--- config.mk ---
export PLATFORM = asap7
export DESIGN_NAME = spk_pkt_builder
export DESIGN_NICKNAME = d
export VERILOG_FILES = /design/src/rtl/spk_pkg.sv /design/src/rtl/spk_evt_fifo.sv /design/src/rtl/spk_pkt_builder.sv
export SDC_FILE = /design/constraint.sdc
export NUM_CORES = 2
export LEC_CHECK = 0
export ABC_AREA = 1
export ABC_CLOCK_PERIOD_IN_PS = 1040
export BUFFER_PORTS_ARGS = -buffer_cell BUFx2_ASAP7_75t_R
export CAP_MARGIN = 5
export CORE_MARGIN = 1
export CORE_UTILIZATION = 45
export CORNER = TC
export CTS_CLUSTER_DIAMETER = 8
export CTS_CLUSTER_SIZE = 10
export DETAILED_ROUTE_END_ITERATION = 8
export GPL_TIMING_DRIVEN = 0
export PLACE_DENSITY = 0.64
export RECOVER_POWER = 25
export SLEW_MARGIN = 20
export SYNTH_ARGS = -nofsm -noshare
export SYNTH_HDL_FRONTEND = slang
export SYNTH_HIERARCHICAL = 1
export SYNTH_MINIMUM_KEEP_SIZE = 0
export SYNTH_SLANG_ARGS = --single-unit
--- constraint.sdc ---
# times in ps, capacitances in fF
create_clock -name clk -period 1040 [get_ports clk]
set_input_delay 52 -clock clk [delete_from_list [all_inputs] [get_ports clk]]
set_output_delay 52 -clock clk [all_outputs]
set_load 10 [all_outputs]
--- src/rtl/spk_pkg.sv ---
// Shared types for the spike packet builder: packet header, word indices,
// serializer states and the 128-bit event entry carried through the FIFO.
package spk_pkg;

    localparam logic [7:0] PKT_HDR = 8'hA5;

    localparam logic [1:0] WIDX_HDR      = 2'd0;
    localparam logic [1:0] WIDX_FRAME    = 2'd1;
    localparam logic [1:0] WIDX_VALUE    = 2'd2;
    localparam logic [1:0] WIDX_UNIGROUP = 2'd3;

    typedef enum logic [2:0] {
        IDLE,
        W0,
        W1,
        W2,
        W3
    } spk_state_e;

    typedef struct packed {
        logic [31:0] hdr;
        logic [31:0] frame;
        logic [31:0] value;
        logic [31:0] unigroup;
    } spk_entry_t;

    function automatic logic [31:0] spk_hdr_word(input logic [7:0] stream_no,
                                                 input logic [7:0] ch);
        return {PKT_HDR, stream_no, 8'h00, ch};
    endfunction

    function automatic logic [31:0] spk_word(input spk_entry_t e,
                                             input logic [1:0] idx);
        logic [31:0] w;
        w = e.hdr;
        case (idx)
            WIDX_HDR:      w = e.hdr;
            WIDX_FRAME:    w = e.frame;
            WIDX_VALUE:    w = e.value;
            WIDX_UNIGROUP: w = e.unigroup;
            default:       w = e.hdr;
        endcase
        return w;
    endfunction

endpackage

--- src/rtl/spk_evt_fifo.sv ---
// Synchronous show-ahead event FIFO; a pop in the same cycle as a push
// frees the slot first, so a write into a full FIFO still lands.
module spk_evt_fifo
    import spk_pkg::*;
#(
    parameter int DEPTH = 16
) (
    input  logic       clk_i,
    input  logic       rst_i,
    input  logic       wr_en_i,
    input  spk_entry_t wr_data_i,
    input  logic       rd_en_i,
    output spk_entry_t rd_data_o,
    output logic       full_o,
    output logic       empty_o,
    output logic       wr_ok_o
);

    localparam int AW = $clog2(DEPTH);

    spk_entry_t    mem_q [DEPTH];
    logic [AW:0]   wr_ptr_q, wr_ptr_d;
    logic [AW:0]   rd_ptr_q, rd_ptr_d;
    logic          rd_fire;
    logic          wr_fire;

    assign empty_o   = (wr_ptr_q == rd_ptr_q);
    assign full_o    = (wr_ptr_q[AW] != rd_ptr_q[AW]) &&
                       (wr_ptr_q[AW-1:0] == rd_ptr_q[AW-1:0]);
    assign rd_fire   = rd_en_i && !empty_o;
    assign wr_fire   = wr_en_i && (!full_o || rd_fire);
    assign wr_ok_o   = wr_fire;
    assign rd_data_o = mem_q[rd_ptr_q[AW-1:0]];

    always_comb begin
        wr_ptr_d = wr_ptr_q;
        rd_ptr_d = rd_ptr_q;
        if (wr_fire) wr_ptr_d = wr_ptr_q + (AW+1)'(1);
        if (rd_fire) rd_ptr_d = rd_ptr_q + (AW+1)'(1);
    end

    always_ff @(posedge clk_i) begin
        if (rst_i) begin
            wr_ptr_q <= '0;
            rd_ptr_q <= '0;
        end else begin
            wr_ptr_q <= wr_ptr_d;
            rd_ptr_q <= rd_ptr_d;
        end
    end

    always_ff @(posedge clk_i) begin
        if (wr_fire) mem_q[wr_ptr_q[AW-1:0]] <= wr_data_i;
    end

endmodule

--- src/rtl/spk_pkt_builder.sv ---
// Timestamps flagged peaks with the frame counter, queues them and emits
// 4-word packets on a valid/ready stream. SPK_REFRACTORY_EN adds per-channel
// refractory suppression.
module spk_pkt_builder
    import spk_pkg::*;
#(
    parameter int NUM_CH     = 32,
    parameter int FIFO_DEPTH = 16
`ifdef SPK_REFRACTORY_EN
    ,
    parameter int REFRAC_FRAMES = 10
`endif
) (
    input  logic        clk,
    input  logic        rst,
    input  logic        valid_in,
    input  logic        eof_in,
    input  logic [7:0]  ch_in,
    input  logic [31:0] ch_unigroup_in,
    input  logic [31:0] v_in,
    input  logic        is_peak_in,
    output logic [31:0] pkt_data,
    output logic        pkt_valid,
    input  logic        pkt_ready,
    output logic        pkt_last,
    output logic [31:0] frame_no,
    output logic [15:0] drop_cnt
);

    if (NUM_CH < 2 || NUM_CH > 256) begin : g_bad_num_ch
        $error("spk_pkt_builder: NUM_CH must be in 2..256");
    end
    if (FIFO_DEPTH < 4 || (FIFO_DEPTH & (FIFO_DEPTH - 1)) != 0) begin : g_bad_depth
        $error("spk_pkt_builder: FIFO_DEPTH must be a power of two >= 4");
    end

    logic [31:0] frame_q, frame_d;
    logic [15:0] drop_q, drop_d;

    logic        s1_valid_q;
    logic [7:0]  s1_ch_q;
    logic [31:0] s1_ug_q;
    logic [31:0] s1_v_q;
    logic [31:0] s1_frame_q;

    logic        s2_valid_q, s2_valid_d;
    spk_entry_t  s2_entry_q, s2_entry_d;
    logic        suppress;

    spk_entry_t  fifo_rd;
    logic        fifo_full;
    logic        fifo_empty;
    logic        fifo_wr_ok;
    logic        pop;
    logic        hs;

    spk_state_e  state_q;
    spk_entry_t  entry_q;
    logic [31:0] pkt_data_q;
    logic        pkt_valid_q;
    logic        pkt_last_q;

    // Frame counter: an event in the eof cycle is stamped with the old value.
    always_comb begin
        frame_d = frame_q;
        if (valid_in && eof_in) frame_d = frame_q + 32'd1;
    end

    always_ff @(posedge clk) begin
        if (rst) begin
            frame_q    <= '0;
            s1_valid_q <= 1'b0;
        end else begin
            frame_q    <= frame_d;
            s1_valid_q <= valid_in && is_peak_in;
        end
        if (valid_in && is_peak_in) begin
            s1_ch_q    <= ch_in;
            s1_ug_q    <= ch_unigroup_in;
            s1_v_q     <= v_in;
            s1_frame_q <= frame_q;
        end
    end

`ifdef SPK_REFRACTORY_EN
    localparam int CH_W = $clog2(NUM_CH);

    logic [NUM_CH-1:0] armed_q;
    logic [31:0]       last_q [NUM_CH];
    logic [CH_W-1:0]   s1_idx;

    assign s1_idx   = s1_ch_q[CH_W-1:0];
    // Modulo-2^32 distance keeps the window correct across counter wrap.
    assign suppress = armed_q[s1_idx] &&
                      ((s1_frame_q - last_q[s1_idx]) < 32'(REFRAC_FRAMES));

    always_ff @(posedge clk) begin
        if (rst) begin
            armed_q <= '0;
        end else if (s1_valid_q && !suppress) begin
            armed_q[s1_idx] <= 1'b1;
        end
    end

    always_ff @(posedge clk) begin
        if (!rst && s1_valid_q && !suppress) last_q[s1_idx] <= s1_frame_q;
    end
`else
    assign suppress = 1'b0;
`endif

    always_comb begin
        s2_valid_d = s1_valid_q && !suppress;
        s2_entry_d = '{hdr:      spk_hdr_word(s1_ug_q[7:0], s1_ch_q),
                       frame:    s1_frame_q,
                       value:    s1_v_q,
                       unigroup: s1_ug_q};
    end

    always_ff @(posedge clk) begin
        if (rst) s2_valid_q <= 1'b0;
        else     s2_valid_q <= s2_valid_d;
        s2_entry_q <= s2_entry_d;
    end

    always_comb begin
        drop_d = drop_q;
        if (s2_valid_q && !fifo_wr_ok && drop_q != '1) drop_d = drop_q + 16'd1;
    end

    always_ff @(posedge clk) begin
        if (rst) drop_q <= '0;
        else     drop_q <= drop_d;
    end

    spk_evt_fifo #(
        .DEPTH (FIFO_DEPTH)
    ) u_fifo (
        .clk_i     (clk),
        .rst_i     (rst),
        .wr_en_i   (s2_valid_q),
        .wr_data_i (s2_entry_q),
        .rd_en_i   (pop),
        .rd_data_o (fifo_rd),
        .full_o    (fifo_full),
        .empty_o   (fifo_empty),
        .wr_ok_o   (fifo_wr_ok)
    );

    assign hs  = pkt_valid_q && pkt_ready;
    assign pop = !fifo_empty && ((state_q == IDLE) || (state_q == W3 && hs));

    always_ff @(posedge clk) begin
        if (rst) begin
            state_q     <= IDLE;
            entry_q     <= '0;
            pkt_data_q  <= '0;
            pkt_valid_q <= 1'b0;
            pkt_last_q  <= 1'b0;
        end else begin
            case (state_q)
                IDLE: begin
                    if (pop) begin
                        entry_q     <= fifo_rd;
                        pkt_data_q  <= spk_word(fifo_rd, WIDX_HDR);
                        pkt_valid_q <= 1'b1;
                        state_q     <= W0;
                    end
                end
                W0: begin
                    if (hs) begin
                        pkt_data_q <= spk_word(entry_q, WIDX_FRAME);
                        state_q    <= W1;
                    end
                end
                W1: begin
                    if (hs) begin
                        pkt_data_q <= spk_word(entry_q, WIDX_VALUE);
                        state_q    <= W2;
                    end
                end
                W2: begin
                    if (hs) begin
                        pkt_data_q <= spk_word(entry_q, WIDX_UNIGROUP);
                        pkt_last_q <= 1'b1;
                        state_q    <= W3;
                    end
                end
                W3: begin
                    if (hs) begin
                        pkt_last_q <= 1'b0;
                        if (pop) begin
                            entry_q    <= fifo_rd;
                            pkt_data_q <= spk_word(fifo_rd, WIDX_HDR);
                            state_q    <= W0;
                        end else begin
                            pkt_data_q  <= '0;
                            pkt_valid_q <= 1'b0;
                            state_q     <= IDLE;
                        end
                    end
                end
                default: begin
                    pkt_valid_q <= 1'b0;
                    pkt_last_q  <= 1'b0;
                    state_q     <= IDLE;
                end
            endcase
        end
    end

    assign pkt_data  = pkt_data_q;
    assign pkt_valid = pkt_valid_q;
    assign pkt_last  = pkt_last_q;
    assign frame_no  = frame_q;
    assign drop_cnt  = drop_q;

endmodule

Word-level counts from Yosys, hierarchy flattened
Memories as Yosys holds them, arrays and structs flattened. A register that Yosys moved wholly into a read port is not among the register bits.
Cells that the tools add are included.
- add/subtract/negate cells: 4
- $mul: 0
- div/mod/pow operators: 0
- $lt $le $gt $ge: 0
- equal/unequal tests: 14
- shifts and indexed selects: 0
- muxes and demuxes: 28
- bitwise logic cells: 2
- reductions and logical operators: 25
- operators with widths (operator ; number):
    2-to-1 mux 128 bit ; 2
    case mux 128 bit (2 select lines) ; 1
    2-to-1 mux 32 bit ; 6
    case mux 32 bit (5 select lines) ; 1
    adder 32 x 1 -> 32 bit, second input constant ; 1
    adder 16 x 1 -> 16 bit, second input constant ; 1
    != test 16 bit, second input constant ; 1
    2-to-1 mux 3 bit ; 5
    case mux 3 bit (5 select lines) ; 1
    adder 5 x 1 -> 5 bit, second input constant ; 2
    logical AND 1 bit ; 10
    != test 2 bit, second input constant ; 5
    2-to-1 mux 1 bit ; 8
    2-to-1 mux 4 bit ; 2
    equality test 3 x 2 -> 1 bit, second input constant ; 2
    case mux 1 bit (3 select lines) ; 2
    AND reduction 6 bit ; 1
    OR reduction 3 bit ; 2
    equality test 5 bit ; 1
    AND reduction 5 bit ; 1
    nonzero test 5 bit ; 1
    equality test 4 bit ; 1
    AND reduction 4 bit ; 1
    equality test 3 x 1 -> 1 bit, second input constant ; 1
    other kinds (10) ; 14
- register bits: 441
- bits in latches: 0
- bits in writable memories: 1792
- ROM bits: 0
- output and inout port bits: 82
- memories: 1
- memories (memory ; words ; width ; read ports ; clocked after Yosys merged registers in ; write ports ; line ; RTL):
    u_fifo.mem_q ; 16 ; 112 ; 1 ; 1 ; 1 ; spk_evt_fifo.sv:21 ; spk_entry_t mem_q [DEPTH];

Depth between registers and ports, before layout
- word-level depth: 10
- depth in mapped cells: 20
- mapped depth without buffers: 15

Modules after synthesis
The synthesis kept the hierarchy.
- by module, submodules not included (module ; times used ; cells each ; area an instance (µm²)):
    spk_evt_fifo ; 1 ; 14416 ; 1817.630
    spk_pkt_builder ; 1 ; 1866 ; 235.496

Least setup slack after synthesis
Ideal clock, no wire load.
- path kind: reg2reg
- start: register u_fifo.wr_ptr_q[1]
- end: register drop_q[0], in the netlist drop_cnt[0]
- library setup time: 20.7 ps
- arrival time: 551.0 ps
- required time: 1019.3 ps
- slack: 468.2 ps
- cell stages (with the launch flop): 20
- buffers on the path: 5
- path through: DFFHQNx1 > XNOR2x2 > NAND2x2 > NOR2x1 > AND2x2 > NOR2x1 > NAND2x2 > INVx1 > BUFx2 > BUFx3 > INVx1 > AOI21x1 > BUFx6f > BUFx2 > NOR2x1 > INVx1 > AOI21x1 > BUFx6f > OAI21x1 > AOI21x1
- cells in the longest elaborated chain, start to end: 9
- elaborated cells on any way between the ends: 12
- RTL lines (element ; line ; RTL):
    start, declared ; spk_evt_fifo.sv:22 ; logic [AW:0] wr_ptr_q, wr_ptr_d;
    start signal, assigned ; spk_evt_fifo.sv:47 ; wr_ptr_q <= wr_ptr_d;
    equality test 5 bit ; spk_evt_fifo.sv:27 ; assign empty_o = (wr_ptr_q == rd_ptr_q);
    net fifo_empty ; spk_pkt_builder.sv:52 ; logic fifo_empty;
    logical NOT 1 bit ; spk_pkt_builder.sv:151 ; assign pop = !fifo_empty && ((state_q == IDLE) || (state_q == W3 && hs));
    logical AND 1 bit ; spk_pkt_builder.sv:151 ;
    net pop ; spk_pkt_builder.sv:54 ; logic pop;
    logical AND 1 bit ; spk_evt_fifo.sv:30 ; assign rd_fire = rd_en_i && !empty_o;
    logical OR 1 bit ; spk_evt_fifo.sv:31 ; assign wr_fire = wr_en_i && (!full_o || rd_fire);
    logical AND 1 bit ; spk_evt_fifo.sv:31 ;
    net fifo_wr_ok ; spk_pkt_builder.sv:53 ; logic fifo_wr_ok;
    logical NOT 1 bit ; spk_pkt_builder.sv:128 ; if (s2_valid_q && !fifo_wr_ok && drop_q != '1) drop_d = drop_q + 16'd1;
    logical AND 1 bit (2 in series) ; spk_pkt_builder.sv:128 ;
    end signal, assigned ; spk_pkt_builder.sv:133 ; else drop_q <= drop_d;
    end, declared ; spk_pkt_builder.sv:38 ; logic [15:0] drop_q, drop_d;
The timed path passes the listed nets, and every way through them passes these cells.
A chain may end at the register's enable or synchronous reset.

Final worst setup path
- start: register u_fifo.wr_ptr_q[2]
- end: register drop_q[14], in the netlist drop_cnt[14]
The elaborated chain is that of the path after synthesis.

==> metrics.md <==
| Metric | Value |
|---|---|
| First-pass DRT Iterations | 6 |
| First-pass GRT wire length | 119 mm |
| Syn Inst Count | 16300 |
| Internal power | 0.00599 W |
| Initial Utilization | 45.2% |
| Die height | 69.5 um |
| Fin crit period | 773 ps |
| CP cell instances | BUFx2 > XNOR2x1 > NAND2x1 > NOR2x1 > AND2x2 > NOR2x1 > NAND2x1 > INVx1 > BUFx2 > BUFx2 > INVx1 > AOI21x1 > BUFx2 > BUFx2 > NOR2x1 > INVx1 > AOI21x1 > INVx2 > NAND2x1 > AOI21x1 |
| Synth cell types | 46 |
| IO Count | 160 |
| Max rail drop VDD | 1.97 mV |
| Delay of the slowest critical-path stage | 59 ps |
| Async set-or-reset flop fraction in the synthesized netlist | 0% |
| Cell area after synthesis | 2050 sq um |
| Grt ovf | 0 |
| I/O Buffers | 159 |
| Clk sinks | 2453 |
| Crit. End Element | register |
| Worst setup SP type | register |
| Crit share post-route | 74.3% |
| Clk pwr share | 52.6% |
| Number of antenna diodes | 0 |
| Worst Skew | 14.8 ps |
| Compound-Gate Fraction of Synth Area | 27.8% |
| Combinational share of power | 9.4% |
| Dpl cell area | 2090 sq um |
| Synth area leaders | DFFHQNx1 (35%), NAND3x1 (12%), OAI21x1 (10%), AO21x1 (7.9%), NAND2x1 (7.8%) |
| Final Hold Viols | 0 |
| Die area | 4840 sq um |
| Fin area | 2240 sq um |
| Most common cell in the netlist | INVx1 |
| Final wirelength | 96.5 mm |
| M4 routed WL | 20.4 mm |
| M3 WL | 39.1 mm |
| Clock Tree Buf Depth | 4 |
| Post-synth top area cell | DFFHQNx1 |
| Main flop type after synthesis | DFFHQNx1 |
| Part of the power in registers | 38.0% |
| Most numerous cell on the critical path | BUFx2 |
| Leading cell types by count after synthesis | INVx1 (2484), DFFHQNx1 (2453), AO21x1 (1864), NAND2x1 (1828), OAI21x1 (1784) |
| CTS clk-pin slew, worst paths | 12 ps |
| M2 Routed Length | 26.0 mm |
| Main combinational cell family by area after synthesis | compound AO/OA/AOI/OAI gates |
| Hold WC Path Type | in -> reg |
| HPWL Detailed | 66.6 mm |
| RSZ-0062 raised after global routing | false |
| Layout area overhead | 9.33% |
| Die width | 69.5 um |
| DR vias/cell | 9.25 |
| Setup-failing EPs final | 0 |
| Leakage power | 2240 nW |
| Wire length per cell | 5.38 um |
| Iteration-0 DRC count of the detailed router | 3030 |
| Antenna Violating Nets Remaining | 0 |
| # Post-CTS Setup Buffers | 0 |
| Vias in the first global route | 130000 |
| Critical path class | reg -> reg |
| Xor/xnor share of the synthesized area | 0.119% |
| Cts hold-fix bufs | 379 |
| Largest net degree at the start of global routing | 13 |
| Simple-gate share of the synthesized area | 24.1% |
| DRC viols | 0 |
| Average size of a mapped cell | 0.126 sq um |
| FMAX | 1290 MHz |
| Total GRT Usage | 22.8% |
| Flops & latches, synth | 2453 |
| Slew margin rel. | 20.8% |
| Crit path DAT | 892 ps |
| TritonCTS buffer count | 291 |
| Worst-Skew Late Latency | 137 ps |
| DR vias | 166000 |
| Core Area | 4540 sq um |
| Sw frac | 23.3% |
| Final net count | 17200 |
| CTS Root Cell | BUFx16f |
| GPL Wtd Cong | 0.743 |
| Post-synth top area share | 34.8% |
| CTS tree | built |
| Status | complete, no violations |
| Worst path top cell family by delay | buffers and inverters |
| Req. time, crit path | 1160 ps |
| Gates resized, CTS repair | 0 |
| FP Rows | 249 |
| Share of cells above drive strength 1 | 18.2% |
| Adder-cell share of the synthesized area | 0% |
| Worst slew pin tran | 253 ps |
| Sequential area share after synthesis | 34.8% |
| Pwr dens | 3480 nW/um^2 |
| Final Slew Violations | 0 |
| Yosys Warn Count | 33 |
| H-tree depth | 5 |
| Buf/Inv on CP | 9 |
| Switching Power | 0.00182 W |
| MaxCap Viol Count | 0 |
| Crit-path slowest cell | BUFx2 |
| Crit path max fanout | 12 |
| Fin Setup TNS | 0 ps |
-- worst register-to-register path, delay by kind of cell (launching register included) --
kind            cells  stage delay, ps
xor+xnor            1              29
buf+inv             9             367
simple gates        7             219
flops               1              48
compound gates      3              92
-- sequential cells by signal, indices dropped and copies added, names as in the netlist, 3 cells and up, named ones only --
register,count
s1_frame_q,32
s1_ug_q,32
drop_cnt,16
frame_no,32
state_q,3
s1_v_q,32
s1_ch_q,8
u_fifo/mem_q,2048
s2_entry_q,104
u_fifo/rd_ptr_q,5
entry_q,96
u_fifo/wr_ptr_q,5
pkt_data,32
-- final cells by class --
cell class,instances,area (sq um)
buffer,1627,155
timing repair buffer,541,39.7
tap,749,21.8
inverter,2490,109
clock inverter,27,7.19
multi-input combinational,9710,1070
clock buffer,315,128
tie,16,0.700
fill,23400,2290
sequential,2453,715
-- layer usage --
metal / GRT usage [%] / share of wire [%]
M3: 39.4 / 41
M7: 1.69 / 0.91
M2: 41.2 / 27
M5: 12.1 / 8.9
M6: 2.83 / 1.5
M4: 18.6 / 21
-- cell usage in the layout, fill, tap and decap left out, drive strengths merged, types with 359 or more instances in the layout --
master	n
AOI21	1193
OA21	359
OAI21	1784
BUF	2483
NAND3	1546
NAND2	1835
NOR2	517
DFFHQN	2453
INV	2502
AO21	1865
-- power by group through the flow --
| stage | logic, W | registers, W | clock network, W |
|---|---|---|---|
| after floorplan | 0.000540 | 0.00303 | 0 |
| after global placement | 0.000678 | 0.00304 | 0 |
| after detailed placement | 0.000680 | 0.00304 | 0 |
| after CTS | 0.000710 | 0.00297 | 0.00408 |
| after global routing | 0.000739 | 0.00297 | 0.00418 |
| final | 0.000733 | 0.00297 | 0.00411 |
-- kinds of logic after synthesis --
kind of cell / Yosys count
compound gates: 5350
simple gates: 4345
buf+inv: 4117
flops: 2453
xor+xnor: 15
other cells: 2
-- metrics by stage --
step	hold slack, ps	instances	utilization [%]	power, W	setup WS (ps)
after global routing	24.2	17900	49.5	0.00789	258
after floorplan	44.5	16300	-	0.00357	468
after CTS	1.58	17900	49.6	0.00775	331
after global placement	45.5	17200	46.0	0.00372	339
final	28.5	17900	49.5	0.00781	267
after detailed placement	45.4	17200	46.0	0.00372	335
-- path summary, 6_finish.rpt --
check | from | to | slack [ps] | depth (start not counted)
worst max register to register | u_fifo/wr_ptr_q[2] | drop_cnt[14] | 267 | 20
worst min register to register | s1_v_q[19] | s2_entry_q[51] | 39 | 1
worst max-delay path | u_fifo/wr_ptr_q[2] | drop_cnt[14] | 267 | 20
worst min-delay path | valid_in | frame_no[5] | 29 | 7
Note: power is estimated with default switching activity, not from simulation.
